### src/rtl/snn_pkg.sv
// Shared fixed-point helpers for the spiking network: value widths, the
// exponential-style decay rule and saturating/clamping arithmetic.
package snn_pkg;

  localparam int VAL_W   = 8;
  localparam int ARITH_W = 10;

  typedef logic [VAL_W-1:0]          val_t;
  typedef logic signed [ARITH_W-1:0] arith_t;

  localparam val_t VAL_MAX = 8'd255;

  // Decay by x>>shift, falling back to a unit step so every value reaches zero.
  function automatic val_t decay(input val_t x, input int shift);
    val_t d;
    d = x >> shift;
    if (x == 8'd0) begin
      return 8'd0;
    end else if (d == 8'd0) begin
      return x - 8'd1;
    end else begin
      return x - d;
    end
  endfunction

  function automatic val_t sat_add(input val_t a, input val_t b);
    logic [VAL_W:0] s;
    s = {1'b0, a} + {1'b0, b};
    if (s[VAL_W]) begin
      return VAL_MAX;
    end else begin
      return s[VAL_W-1:0];
    end
  endfunction

  function automatic val_t clamp_val(input arith_t v, input arith_t lo, input arith_t hi);
    if (v < lo) begin
      return val_t'(lo);
    end else if (v > hi) begin
      return val_t'(hi);
    end else begin
      return val_t'(v);
    end
  endfunction

endpackage

### src/rtl/spike_trace.sv
// Eligibility trace: reloads to full scale on a spike, otherwise decays
// toward zero with the shared decay rule.
module spike_trace
  import snn_pkg::*;
#(
  parameter int TAU_SHIFT = 2
) (
  input  logic       clk,
  input  logic       rst,
  input  logic       spike,
  output logic [7:0] trace
);

  val_t trace_next;

  // Next trace value: reload on spike, decay otherwise.
  always_comb begin
    trace_next = 8'd0;
    if (spike) begin
      trace_next = VAL_MAX;
    end else begin
      trace_next = decay(trace, TAU_SHIFT);
    end
  end

  // Trace register.
  always_ff @(posedge clk or posedge rst) begin
    if (rst) begin
      trace <= 8'd0;
    end else begin
      trace <= trace_next;
    end
  end

endmodule

### src/rtl/stdp_synapse.sv
// Plastic synapse: decaying synaptic current scaled by a weight that is
// adapted by pair-based STDP from pre/post spike traces.
module stdp_synapse
  import snn_pkg::*;
#(
  parameter int W_INIT    = 64,
  parameter int W_MIN     = 0,
  parameter int W_MAX     = 255,
  parameter int TAU_SHIFT = 2,
  parameter int CUR_SHIFT = 1,
  parameter int LTP_SHIFT = 3,
  parameter int LTD_SHIFT = 4
) (
  input  logic       clk,
  input  logic       rst,
  input  logic       learn_en,
  input  logic       pre_spike,
  input  logic       post_spike,
  output logic [7:0] current,
  output logic [7:0] weight,
  output logic [7:0] pre_trace,
  output logic [7:0] post_trace
);

  arith_t ltp;
  arith_t ltd;
  arith_t w_sum;
  val_t   weight_next;
  val_t   current_next;
  val_t   pre_drive;

  spike_trace #(.TAU_SHIFT(TAU_SHIFT)) u_pre_trace (
    .clk   (clk),
    .rst   (rst),
    .spike (pre_spike),
    .trace (pre_trace)
  );

  spike_trace #(.TAU_SHIFT(TAU_SHIFT)) u_post_trace (
    .clk   (clk),
    .rst   (rst),
    .spike (post_spike),
    .trace (post_trace)
  );

  // STDP update from the registered (pre-reload) traces; clamped once.
  always_comb begin
    ltp         = 10'sd0;
    ltd         = 10'sd0;
    w_sum       = 10'sd0;
    weight_next = weight;
    if (post_spike) begin
      ltp = arith_t'({2'b00, val_t'(pre_trace >> LTP_SHIFT)});
    end else begin
      ltp = 10'sd0;
    end
    if (pre_spike) begin
      ltd = arith_t'({2'b00, val_t'(post_trace >> LTD_SHIFT)});
    end else begin
      ltd = 10'sd0;
    end
    w_sum = arith_t'({2'b00, weight}) + ltp - ltd;
    if (learn_en) begin
      weight_next = clamp_val(w_sum, arith_t'(W_MIN), arith_t'(W_MAX));
    end else begin
      weight_next = weight;
    end
  end

  // Synaptic current: decay plus the pre-update weight on a presynaptic spike.
  always_comb begin
    pre_drive    = 8'd0;
    current_next = 8'd0;
    if (pre_spike) begin
      pre_drive = weight;
    end else begin
      pre_drive = 8'd0;
    end
    current_next = sat_add(decay(current, CUR_SHIFT), pre_drive);
  end

  // Weight and current registers.
  always_ff @(posedge clk or posedge rst) begin
    if (rst) begin
      weight  <= val_t'(W_INIT);
      current <= 8'd0;
    end else begin
      weight  <= weight_next;
      current <= current_next;
    end
  end

endmodule

### config.mk
export PLATFORM = ihp-sg13g2
export DESIGN_NAME = stdp_synapse
export DESIGN_NICKNAME = d
export VERILOG_FILES = /design/src/rtl/snn_pkg.sv /design/src/rtl/spike_trace.sv /design/src/rtl/stdp_synapse.sv
export SDC_FILE = /design/constraint.sdc
export NUM_CORES = 1
export LEC_CHECK = 0
export ABC_AREA = 1
export BUFFER_PORTS_ARGS = -buffer_cell sg13g2_buf_2
export CORE_ASPECT_RATIO = 1.25
export CORE_UTILIZATION = 64
export DETAILED_ROUTE_END_ITERATION = 6
export PLACE_DENSITY = 0.9
export SETUP_SLACK_MARGIN = 0.02
export SYNTH_ARGS = -nofsm -noshare
export SYNTH_HDL_FRONTEND = slang
export SYNTH_SLANG_ARGS = --single-unit
### constraint.sdc
create_clock -name clk -period 4.29 [get_ports clk]
set_input_delay 0.858 -clock clk [delete_from_list [all_inputs] [get_ports clk]]
set_output_delay 0.858 -clock clk [all_outputs]
set_load 0.005 [all_outputs]
* Word level (Yosys, flattened, before mapping) *
Cells that the tools add are included.

word-level totals
  bits in registers = 32
  output and inout bits = 32
  input port bits = 5

cells by class
  $add $sub $neg = 9
  order comparisons = 2
  reduce and logical (&&, ||, !) cells = 6
  multiplexer cells = 14

operator list
  cell                                                                            count
  8-bit two-way mux                                                               12
  8-bit logical NOT                                                               6
  8-bit by 1-bit subtractor with 8-bit output (second input constant)             3
  8-bit by 6-bit subtractor with 8-bit output                                     2
  10-bit by 9-bit > comparator with 1-bit output (second input constant)          1
  10-bit by 1-bit less-than comparator with 1-bit output (second input constant)  1
  9-bit by 4-bit subtractor with 10-bit output                                    1
  8-bit by 5-bit adder with 9-bit output                                          1
  8-bit by 8-bit adder with 9-bit output                                          1
  8-bit by 7-bit subtractor with 8-bit output                                     1
  5-bit two-way mux                                                               1
  4-bit two-way mux                                                               1

* Logic depth before layout (Yosys ltp) *
Gate-level depths: netlist of the first run.

  depth after elaboration = 6
  depth in mapped cells = 22

* Hierarchy *
A second synthesis of the first run with hierarchy kept.

second synthesis, totals
  cell total of the unflattened synthesis = 380
  area total of the unflattened synthesis = 4,748.3 sq um

by module, submodules not included
  module        cells each  seq. area each (sq um)  times used  area each (sq um)
  stdp_synapse  238         783.8                   1           2,861.3
  spike_trace   71          391.9                   2           943.5

* Least setup slack after synthesis of the first run *
OpenSTA, ideal clock, no wires.

  kind = input -> register
  start = input port pre_spike
  end = register weight[0]
  slack = 2.116 ns
  data required time = 4.163 ns
  path buffers = 0
  setup time = 0.127 ns
  stages on the path = 16
  arrival = 2.047 ns
  cells stage by stage = nand2_2 -> xnor2_1 -> xnor2_1 -> xor2_1 -> a21oi_2 -> o21ai_1 -> nand2_1 -> nand2_2 -> nand2_2 -> nand2_2 -> nand2_2 -> inv_2 -> nand2_2 -> o21ai_1 -> nand2_1 -> o21ai_1

between the ends
  cells in the longest elaborated chain, start to end = 5
  elaborated cells on any way between the ends = 6
  those cells by class = 1 x add/sub; 2 x order compare; 3 x mux

RTL lines
  element                                           line                source
  start: declaration                                stdp_synapse.sv:17  input logic pre_spike,
  4-bit two-way mux (*)                             stdp_synapse.sv:57  if (pre_spike) begin
  9-bit by 4-bit subtractor with 10-bit output (*)  stdp_synapse.sv:62  w_sum = arith_t'({2'b00, weight}) + ltp - ltd;
  10-bit by 9-bit > comparator with 1-bit output    snn_pkg.sv:39       end else if (v > hi) begin
  8-bit two-way mux                                 snn_pkg.sv:39
  8-bit two-way mux (*)                             snn_pkg.sv:37       if (v < lo) begin
  end signal: assignment                            stdp_synapse.sv:85  weight <= val_t'(W_INIT);
  end signal: assignment                            stdp_synapse.sv:88  weight <= weight_next;
  end: declaration                                  stdp_synapse.sv:20  output logic [7:0] weight,

Mark *: on every way between the ends. The rest lies on a longest branch, timed or not.
A chain may end at the register's enable or synchronous reset.

* Worst setup path after layout of the first run *
  start = input port post_spike
  end = register weight[0]

between the ends
  cells in the longest elaborated chain, start to end = 6
  elaborated cells on any way between the ends = 7
  those cells by class = 2 x add/sub; 2 x order compare; 3 x mux

RTL lines
  element                                           line                source
  start: declaration                                stdp_synapse.sv:18  input logic post_spike,
  5-bit two-way mux (*)                             stdp_synapse.sv:52  if (post_spike) begin
  8-bit by 5-bit adder with 9-bit output (*)        stdp_synapse.sv:62
  9-bit by 4-bit subtractor with 10-bit output (*)  stdp_synapse.sv:62
  10-bit by 9-bit > comparator with 1-bit output    snn_pkg.sv:39
  8-bit two-way mux                                 snn_pkg.sv:39
  8-bit two-way mux (*)                             snn_pkg.sv:37

Marks and branches as above.

==> results.md, run 1 <==
| Result | Reported | Unit |
|:---|:---|:---|
| Max Clock Freq | 438 | MHz |
| Cts hold-fix bufs | 0 | - |
| Post-detailed-route DRC marker count | 0 | - |
| Total Die Area | 14400 | µm² |
| 1st-iter DRT viols | 111 | - |
| Final setup fails | 0 | - |
| Placement Rows | 24 | - |
| Max H-tree Level | 3 | - |
| Post-CTS sizing | 0 | - |
| Remaining global-route overflow | 0 | - |
| Share of post-route cells with drive strength above 1 | 19.8 | % |
| Effective utilization at floorplan | 67.2 | % |
| Clock tree skew after final layout | 0.00245 | ns |
| Mapped Cells | 360 | - |
| Count of nets after finishing | 416 | - |
| Final weighted congestion in routability-driven placement | 0.472 | - |
| Average cell area after synthesis | 12.8 | µm² |
| Via total after detailed routing | 2336 | - |
| Total Wirelength | 8040 | µm |
| Clk Tree Root Cell | buf_4 | - |
| Count of final hold-check violations | 0 | - |
| Post-synthesis cell area | 4600 | µm² |
| Tapcell Cnt | 0 | - |
| GRT Util Overall | 7.92 | % |
| Die span in x | 111 | µm |
| Die height | 130 | µm |
| Status | finished, final reports clean | - |
| #FFs+latches synth | 32 | - |
| First-pass DRT Iterations | 4 | - |
| Final Slew Violations | 0 | - |
| First-pass GRT wire length | 12800 | µm |
| Inserted Diodes | 0 | - |
| Clock sink count | 32 | - |
| Total of max-cap violations | 0 | - |
| Time the final worst path needs with I/O delays and setup | 2.28 | ns |
| Nature of the critical path endpoint | flop | - |
| Normalized max-slew margin | 91.0 | % |
| Yosys warns | 1 | - |
| Via count of the first global-routing pass | 2170 | - |
| Clock latency on the worst-skew pair | 0.22 | ns |
| Number of I/O pins | 37 | - |
| CTS tree | built | - |
| Bufs on Longest Clock Path | 2 | - |
| Data arrival, critical path | 2.37 | ns |
| Combined area of the multi-input logic cells | 2730 | µm² |
| Total Negative Setup Slacks | 0 | ns |
| Setup repair after global routing missed its margin | no | - |
| Worst-Margin Slew | 0.227 | ns |
| Antenna violations before repair | 0 | - |
| Fill count | 347 | - |
| Number of max-fanout violations in the final report | 0 | - |
| Launching element type of the critical path | primary input | - |
| Maximum number of pins on one net before global-route repair | 9 | - |
| Storage element area | 1570 | µm² |
| WP data required | 4.38 | ns |
| Mapped Nets | 365 | - |
| Core Area | 6840 | µm² |
| Critical path fanouts, max | 7 | - |
| Routed length per placed instance | 19.7 | µm |
| Postcts setup bufs | 0 | - |
| Remaining antenna violation count after routing | 0 | - |
| Vias/cell | 5.71 | - |
| Sequential share of the synthesized area | 34.1 | % |
| Synth cell types | 28 | - |
| Synth-to-Final Area Change | 9.91 | % |
| Type of the worst min-delay path | reg -> reg | - |
| Clock transition at path regs | 0.04 | ns |
| Count of buffers inserted at the top-level ports | 36 | - |
| Category of the critical setup timing path | in -> reg | - |
| Half-perimeter wire length of the detailed placement result | 6580 | µm |
| CTS buffer count | 9 | - |
| Fraction of the cycle the final worst path needs | 53.2 | % |
[layer usage]
layer / wire (µm) / global-route usage (%) / part of all wire, %
Metal5: 0 / 0 / 0
Metal4: 303 / 0 / 3.8
Metal3: 2820 / 9.56 / 35
Metal2: 4920 / 23.8 / 61
[path summary, 6_finish.rpt]
| check | startpoint | endpoint | slack [ns] | depth (start not counted) |
|---|---|---|---|---|
| max | post_spike | weight[0] | 2.01 | 18 |
| max in group asynchronous | rst | weight[7] | 2.84 | 4 |
| min in group asynchronous | rst | u_post_trace.trace[2] | 0.95 | 2 |
| min reg2reg | weight[1] | weight[1] | 0.34 | 2 |
| max reg2reg | current[1] | current[2] | 2.40 | 21 |
| min | weight[1] | weight[1] | 0.34 | 2 |
[sequential cells by signal, indices dropped and copies added, names as in the netlist]
register / count
u_post_trace.trace: 8
weight: 8
current: 8
u_pre_trace.trace: 8
[per-stage QoR]
stage | hold WS [ns] | cells | worst slack, ns | instance area (µm²) | utilization, %
global placement | 0.329 | 400 | 1.90 | 4920 | 72.0
CTS | 0.341 | 409 | 2.03 | 5050 | 73.9
global route | 0.370 | 409 | 1.86 | 5050 | 73.9
finish | 0.341 | 409 | 2.01 | 5050 | 73.9
floorplan | 0.306 | 360 | 2.12 | 4600 | -
detailed placement | 0.330 | 400 | 1.80 | 4920 | 72.0
[placed cells by master, fill, tap and decap left out, types with 2 or more instances in the layout]
| master | synthesis | routed |
|---|---|---|
| inv_4 | 2 | 2 |
| o21ai_1 | 29 | 29 |
| nand2_2 | 21 | 21 |
| nor2_1 | 25 | 25 |
| a21oi_1 | 5 | 5 |
| buf_2 | 0 | 36 |
| nand4_1 | 3 | 3 |
| and2_1 | 3 | 3 |
| xnor2_1 | 35 | 35 |
| xor2_1 | 11 | 11 |
| nand2_1 | 87 | 87 |
| inv_1 | 36 | 36 |
| nor2_2 | 4 | 4 |
| nand3_1 | 19 | 19 |
| nor2b_1 | 10 | 10 |
| nor3_1 | 4 | 4 |
| buf_1 | 0 | 7 |
| a21o_1 | 7 | 7 |
| nand2b_1 | 11 | 11 |
| a21oi_2 | 3 | 3 |
| dfrbpq_1 | 32 | 32 |
| buf_4 | 2 | 9 |
| inv_2 | 4 | 4 |
[cells in the mapped netlist (all sizes together)]
cell	n	area [µm²]
and2	3	27.2
and3	1	12.7
nor4	1	10.9
a21o	7	88.9
a21oi	8	88.9
o21ai	29	263
nor3	5	52.6
nand3b	1	12.7
nand4	3	32.7
a22oi	1	10.8
xor2	11	160
xnor2	35	508
buf	3	52.6
nand3	19	172
nor2	29	225
inv	42	247
nand2b	11	99.8
nor2b	11	103
nand2	108	860
dfrbpq	32	1570
[cell type report]
type	count	area share [%]
clock buffer	9	2.59
sequential	32	31.0
multi-input combinational	283	54.0
inverter	42	4.89
timing repair buffer	43	7.47
[cells by family (layout without fill, tap and decap cells)]
logic type             count (synthesis)  after routing  share of synthesized area [%]
AO/OA/AOI/OAI                         45             45                           9.83
XOR/XNOR                              46             46                           14.5
buffers and inverters                 45             94                           6.51
flip-flops                            32             32                           34.1
AND/OR/NAND/NOR                      192            192                           35.0
[critical path: stages]
cell	delay, ns
buf_2	0.08
buf_1	0.14
nand2_1	0.07
inv_1	0.06
xnor2_1	0.12
xor2_1	0.19
a21oi_2	0.10
o21ai_1	0.14
nand2_1	0.09
nand2_2	0.05
nand2_2	0.06
nand2_2	0.05
nand2_2	0.06
inv_2	0.05
nand2_2	0.10
o21ai_1	0.06
nand2_1	0.07
o21ai_1	0.04
Power of run 1 is not shown: default switching activity piles up to over one toggle a cycle in this logic, so the estimate is an artifact.
==> run 2, diff against run 1 <==
--- a/config.mk
+++ b/config.mk
@@ -8,9 +8,9 @@
 export ABC_AREA = 1
 export BUFFER_PORTS_ARGS = -buffer_cell sg13g2_buf_2
 export CORE_ASPECT_RATIO = 1.25
-export CORE_UTILIZATION = 64
+export CORE_UTILIZATION = 53
 export DETAILED_ROUTE_END_ITERATION = 6
-export PLACE_DENSITY = 0.9
+export PLACE_DENSITY = 0.8
 export SETUP_SLACK_MARGIN = 0.02
 export SYNTH_ARGS = -nofsm -noshare
 export SYNTH_HDL_FRONTEND = slang
==> constraint.sdc (replaced) <==
create_clock -name clk -period 1.9 [get_ports clk]
set_input_delay 0.38 -clock clk [delete_from_list [all_inputs] [get_ports clk]]
set_output_delay 0.38 -clock clk [all_outputs]
set_load 0.005 [all_outputs]
==> results.md, run 2 (synthesis results as in run 1) <==
| Result | Reported | Unit |
|:---|:---|:---|
| Count of nets after finishing | 449 | - |
| Worst path setup slack after routing | 0.0869 | ns |
| Total Wirelength | 8740 | µm |
| Placed cell count | 403 | - |
| Clock sink count | 32 | - |
| Clock transition at path regs | 0.04 | ns |
| GRT Util Overall | 7.22 | % |
| Vias/cell | 5.57 | - |
| Normalized max-slew margin | 91.2 | % |
| WP data required | 2.00 | ns |
| Placement Rows | 27 | - |
| Time the final worst path needs with I/O delays and setup | 1.81 | ns |
| Final weighted congestion in routability-driven placement | 0.493 | - |
| Launching element type of the critical path | flop | - |
| First-pass DRT Iterations | 4 | - |
| Count of final hold-check violations | 0 | - |
| Maximum number of pins on one net before global-route repair | 9 | - |
| Final setup fails | 0 | - |
| Effective utilization at floorplan | 54.5 | % |
| Status | finished, final reports clean | - |
| Category of the critical setup timing path | reg -> reg | - |
| CTS buffer count | 9 | - |
| Post-route insts no fill | 442 | - |
| Setup slack at placement | -0.0354 | ns |
| Cts hold-fix bufs | 0 | - |
| Worst hold slack | 0.354 | ns |
| Setup repair after global routing missed its margin | yes | - |
| Half-perimeter wire length of the detailed placement result | 6500 | µm |
| Total Die Area | 16500 | µm² |
| 1st-iter DRT viols | 137 | - |
| Max H-tree Level | 3 | - |
| Fill count | 462 | - |
| Via count of the first global-routing pass | 2269 | - |
| Worst-Margin Slew | 0.220 | ns |
| Remaining antenna violation count after routing | 0 | - |
| Clock latency on the worst-skew pair | 0.23 | ns |
| Data arrival, critical path | 1.91 | ns |
| Nature of the critical path endpoint | flop | - |
| Fraction of the cycle the final worst path needs | 95.4 | % |
| Number of max-fanout violations in the final report | 0 | - |
| Number of I/O pins | 37 | - |
| Synth-to-Final Area Change | 16.8 | % |
| Inserted Diodes | 0 | - |
| Share of post-route cells with drive strength above 1 | 23.8 | % |
| Count of buffers inserted at the top-level ports | 36 | - |
| Total Negative Setup Slacks | 0 | ns |
| Core Area | 8430 | µm² |
| Clk Tree Root Cell | buf_4 | - |
| Final Slew Violations | 0 | - |
| Critical path fanouts, max | 7 | - |
| CTS tree | built | - |
| Tapcell Cnt | 0 | - |
| Clock tree skew after final layout | 0.00550 | ns |
| Remaining global-route overflow | 0 | - |
| Antenna violations before repair | 0 | - |
| Type of the worst min-delay path | reg -> reg | - |
| First-pass GRT wire length | 13300 | µm |
| Total of max-cap violations | 0 | - |
| Post-detailed-route DRC marker count | 0 | - |
| Via total after detailed routing | 2462 | - |
| Max Clock Freq | 552 | MHz |
| Die height | 139 | µm |
| Die span in x | 118 | µm |
| Routed length per placed instance | 19.8 | µm |
| Bufs on Longest Clock Path | 2 | - |
| Most common cell after layout, fill and taps aside | nand2_1 | - |
| Highest-count cells in the layout ignoring fill and taps | nand2_1 (79), buf_2 (41), inv_1 (36), xnor2_1 (35), buf_1 (34) | - |
[run 2: metal layers]
metal	GRT usage [%]	up-vias	routed length [µm]
Metal2	20.9	1076	5410
Metal4	0	2	301
Metal5	0	-	2
Metal3	9.39	61	3030
Metal1	-	1323	-
[run 2: through the flow]
stage | utilization [%] | area, µm²
after floorplan | - | 4600
after global placement | 58.7 | 4950
after detailed placement | 58.7 | 4950
after CTS | 60.2 | 5080
after global routing | 63.7 | 5370
final | 63.7 | 5370
[run 2: what timing repair did]
item / CTS / global route
gates resized for setup: 0 / 20
endpoints found under the setup margin: 0 / 14
setup buffers: 0 / 30
[run 2: final cells by class]
cell class	count	area [µm²]	share of cell area [%]
clock buffer	9	131	2.43
sequential	32	1580	29.5
timing repair buffer	76	642	12.0
inverter	42	250	4.66
multi-input combinational	283	2760	51.4
[run 2: worst paths after layout]
check / startpoint / end / slack [ns] / depth (start not counted)
worst max-delay path: current[2] / current[4] / 0.09 / 21
worst min-delay path: weight[1] / weight[1] / 0.35 / 2
worst max register to register: current[2] / current[4] / 0.09 / 21
worst min register to register: weight[1] / weight[1] / 0.35 / 2
max in group asynchronous: rst / u_pre_trace.trace[2] / 0.98 / 4
min in group asynchronous: rst / current[1] / 0.46 / 2
[run 2: worst max-delay path, cell delays in order, from the launching register on]
cell and delay (ns):
dfrbpq_2 0.20, inv_4 0.04, nand2_2 0.06, nor2_2 0.07, nand2_2 0.07, nand2_2 0.06
nand2_2 0.06, nand2_2 0.05, nand3_1 0.14, nor2_2 0.11, a21oi_2 0.05, o21ai_1 0.12
nand2_1 0.09, nand2_2 0.05, nand2_2 0.06, nand2_2 0.05, nand2_2 0.05, nand2_2 0.05
nand2_2 0.05, nand3_1 0.05, nand2_2 0.16, nand2_1 0.07
Power of run 2 is left out for the same reason.
==> run 3, diff against run 2 <==
--- a/config.mk
+++ b/config.mk
@@ -5,13 +5,13 @@
 export SDC_FILE = /design/constraint.sdc
 export NUM_CORES = 1
 export LEC_CHECK = 0
-export ABC_AREA = 1
 export BUFFER_PORTS_ARGS = -buffer_cell sg13g2_buf_2
 export CORE_ASPECT_RATIO = 1.25
-export CORE_UTILIZATION = 53
+export CORE_UTILIZATION = 55
 export DETAILED_ROUTE_END_ITERATION = 6
-export PLACE_DENSITY = 0.8
+export PLACE_DENSITY = 0.81
 export SETUP_SLACK_MARGIN = 0.02
+export SKIP_LAST_GASP = 1
 export SYNTH_ARGS = -nofsm -noshare
 export SYNTH_HDL_FRONTEND = slang
 export SYNTH_SLANG_ARGS = --single-unit
==> results.md, run 3 <==
| Result | Reported | Unit |
|:---|:---|:---|
| First-pass DRT Iterations | 4 | - |
| Nature of the critical path endpoint | flop | - |
| Clock transition at path regs | 0.04 | ns |
| Status | finished, final reports clean | - |
| Tapcell Cnt | 0 | - |
| Via count of the first global-routing pass | 2904 | - |
| Effective utilization at floorplan | 57.8 | % |
| Most prevalent standard cell on the critical path | o21ai_1 | - |
| Wire length the detailed router placed on Metal2 | 5860 | µm |
| Slowest stage cell, crit path | and4_2 | - |
| Vias/cell | 6.25 | - |
| Fraction of the mapped netlist area in compound gates | 22.7 | % |
| Final Slew Violations | 0 | - |
| Setup repair after global routing missed its margin | yes | - |
| Clock tree skew after final layout | 0.00497 | ns |
| End of the worst register-to-register path | current[4] | - |
| CTS buffer count | 9 | - |
| Fill count | 539 | - |
| Min-Delay Path Depth | 2 | - |
| Count of final hold-check violations | 0 | - |
| Total Die Area | 18000 | µm² |
| Startpoint of the lowest-slack hold path | u_post_trace.trace[0] | - |
| 1st-iter DRT viols | 224 | - |
| Largest family of logic cells by synthesized area | simple AND/OR/NAND/NOR gates | - |
| Dominant cell type by area after synthesis | dfrbpq_1 | - |
| Count of buffers inserted at the top-level ports | 36 | - |
| Routed Metal4 length | 560 | µm |
| Data arrival, critical path | 1.86 | ns |
| Routed length per placed instance | 21.0 | µm |
| Normalized max-slew margin | 87.9 | % |
| Worst-Margin Slew | 0.303 | ns |
| Count of nets after finishing | 495 | - |
| Synth-to-Final Area Change | 10.3 | % |
| Max Clock Freq | 564 | MHz |
| Total Metal3 wirelength after detailed routing | 3780 | µm |
| Share of post-route cells with drive strength above 1 | 13.1 | % |
| Final setup fails | 0 | - |
| Storage element area | 1580 | µm² |
| Core Area | 9350 | µm² |
| Worst path setup slack after routing | 0.127 | ns |
| Inserted Diodes | 0 | - |
| Worst R2R Setup Slack | 0.13 | ns |
| Share of synthesized cell area in and, or, nand and nor gates | 26.8 | % |
| Combined area of the multi-input logic cells | 3340 | µm² |
| Fraction of the cycle the final worst path needs | 93.3 | % |
| Cell types occupying the most area after synthesis | dfrbpq_1 (29%), o21ai_1 (9.1%), xnor2_1 (8.6%), a21oi_1 (6.7%), nand2_1 (6.2%) | - |
| WP data required | 1.98 | ns |
| Category of the critical setup timing path | reg -> reg | - |
| #FFs+latches synth | 32 | - |
| Antenna violations before repair | 0 | - |
| Worst-case reg-to-reg path depth | 10 | - |
| Total Negative Setup Slacks | 0 | ns |
| Synth cell types | 29 | - |
| Remaining antenna violation count after routing | 0 | - |
| Number of I/O pins | 37 | - |
| Leakage power total | 235 | nW |
| Maximum vdd ir drop | 6040 | µV |
| Share of synthesized area spent on multiplexers | 1.01 | % |
| Maximum number of pins on one net before global-route repair | 9 | - |
| Power density over the cells | 742 | nW/µm² |
| Final weighted congestion in routability-driven placement | 0.469 | - |
| Launching element type of the critical path | flop | - |
| Clk Tree Root Cell | buf_4 | - |
| Leading cell type by number of instances after synthesis | o21ai_1 | - |
| Total of max-cap violations | 0 | - |
| Die span in x | 124 | µm |
| Half-perimeter wire length of the detailed placement result | 7980 | µm |
| Mapped Nets | 433 | - |
| Mapped Cells | 428 | - |
| Cell chain of the critical path | and4_2 > xnor2_1 > o21ai_1 > o21ai_1 > a21o_1 > nand4_1 > o21ai_1 > a221oi_1 > buf_2 > o21ai_1 | - |
| Cts hold-fix bufs | 0 | - |
| Time the final worst path needs with I/O delays and setup | 1.77 | ns |
| Origin of the worst setup path | current[1] | - |
| CTS tree | built | - |
| Primary flip-flop cell chosen by synthesis mapping | dfrbpq_1 | - |
| Clock sink count | 32 | - |
| Placement Rows | 28 | - |
| Start of the worst register-to-register path | current[1] | - |
| Post-synthesis cell area | 5400 | µm² |
| Via total after detailed routing | 3052 | - |
| Number of max-fanout violations in the final report | 0 | - |
| Clock latency on the worst-skew pair | 0.22 | ns |
| Remaining global-route overflow | 0 | - |
| Top cell types by occurrence after synthesis | o21ai_1 (54), nand2_1 (46), a21oi_1 (40), dfrbpq_1 (32), xnor2_1 (32) | - |
| Type of the worst min-delay path | reg -> reg | - |
| Bufs on Longest Clock Path | 2 | - |
| Highest-count cells in the layout ignoring fill and taps | o21ai_1 (54), buf_1 (50), nand2_1 (44), buf_2 (41), a21oi_1 (40) | - |
| Delay of the slowest critical-path stage | 0.25 | ns |
| Placed cell count | 471 | - |
| First-pass GRT wire length | 16800 | µm |
| Post-detailed-route DRC marker count | 0 | - |
| Setup slack at placement | -0.0375 | ns |
| Post-synthesis xor/xnor area fraction | 10.7 | % |
| Total Wirelength | 10300 | µm |
| GRT Util Overall | 7.85 | % |
| Uppermost metal layer occupied by signal nets | Metal5 | - |
| Critical path fanouts, max | 7 | - |
| Post-synth top area share | 29.0 | % |
| Sequential share of the synthesized area | 29.0 | % |
| Yosys warns | 1 | - |
| Average cell area after synthesis | 12.6 | µm² |
| Die height | 146 | µm |
| Post-route insts no fill | 488 | - |
| Most common cell after layout, fill and taps aside | o21ai_1 | - |
| Endpoint, Worst Hold | u_post_trace.trace[1] | - |
| Max H-tree Level | 3 | - |
run 3: cell types whose count changed after synthesis, moves of 7 or more:
cell      before  now
a21o_1         7   16
a21oi_1        5   40
a221oi_1       0    8
and2_1         3   15
buf_1          0   28
inv_1         36   20
nand2_1       87   46
nand2_2       21    0
nor2b_1       10   17
o21ai_1       29   54
or2_1          0   10
run 3: worst max-delay path: cells and delay by family (launching register included):
family	cells	cell delay, ns
AO/OA/AOI/OAI	6	0.64
flip-flops	1	0.24
AND/OR/NAND/NOR	2	0.41
XOR/XNOR	1	0.21
buffers and inverters	1	0.14
run 3: power breakdown:
group	switching [W]	total (W)	internal (W)
sequential	0.000248	0.00157	0.00132
clock	0.000145	0.000318	0.000173
combinational	0.00135	0.00254	0.00119
total	0.00174	0.00442	0.00268
run 3: what timing repair did:
item / in CTS / in global routing
setup buffers: 1 / 7
resized for setup: 0 / 15
endpoints found under the setup margin: 7 / 8
pin swaps: 1 / 13
run 3: area by class of cell:
class / instances / share of cell area [%]
multi-input combinational: 333 / 56.0
sequential: 32 / 26.5
timing repair buffer: 94 / 13.5
clock buffer: 9 / 2.19
inverter: 20 / 1.83
run 3: worst max-delay path by stage:
stage	endpoint	slack, ns	cells past startpoint
after floorplan	weight[5]	0.08	11
after global placement	current[0]	0.03	11
after detailed placement	current[4]	-0.04	11
after CTS	current[7]	0.06	11
after global routing	current[1]	-0.02	10
final	current[4]	0.13	10
run 3: logic make-up (layout without fill, tap and decap cells):
| kind of cell | count (synthesis) | after routing |
|---|---|---|
| flops | 32 | 32 |
| simple gates | 167 | 167 |
| xor+xnor | 40 | 40 |
| mux | 3 | 3 |
| buf+inv | 63 | 123 |
| compound gates | 123 | 123 |
run 3: per-stage QoR:
stage	util, %	power [W]	cell area [µm²]	hold slack [ns]
after floorplan	-	0.00346	5400	0.392
after global placement	61.1	0.00391	5710	0.345
after detailed placement	61.1	0.00399	5710	0.368
after CTS	62.6	0.00434	5850	0.379
after global routing	63.7	0.00479	5960	0.403
final	63.7	0.00442	5960	0.381
run 3: metal layers:
metal   vias to the layer above  track usage (%)
Metal1                     1598                -
Metal2                     1342             22.2
Metal3                      107             10.4
Metal4                        5            0.468
Metal5                        -                0
Note: power is estimated with default switching activity, not from simulation.
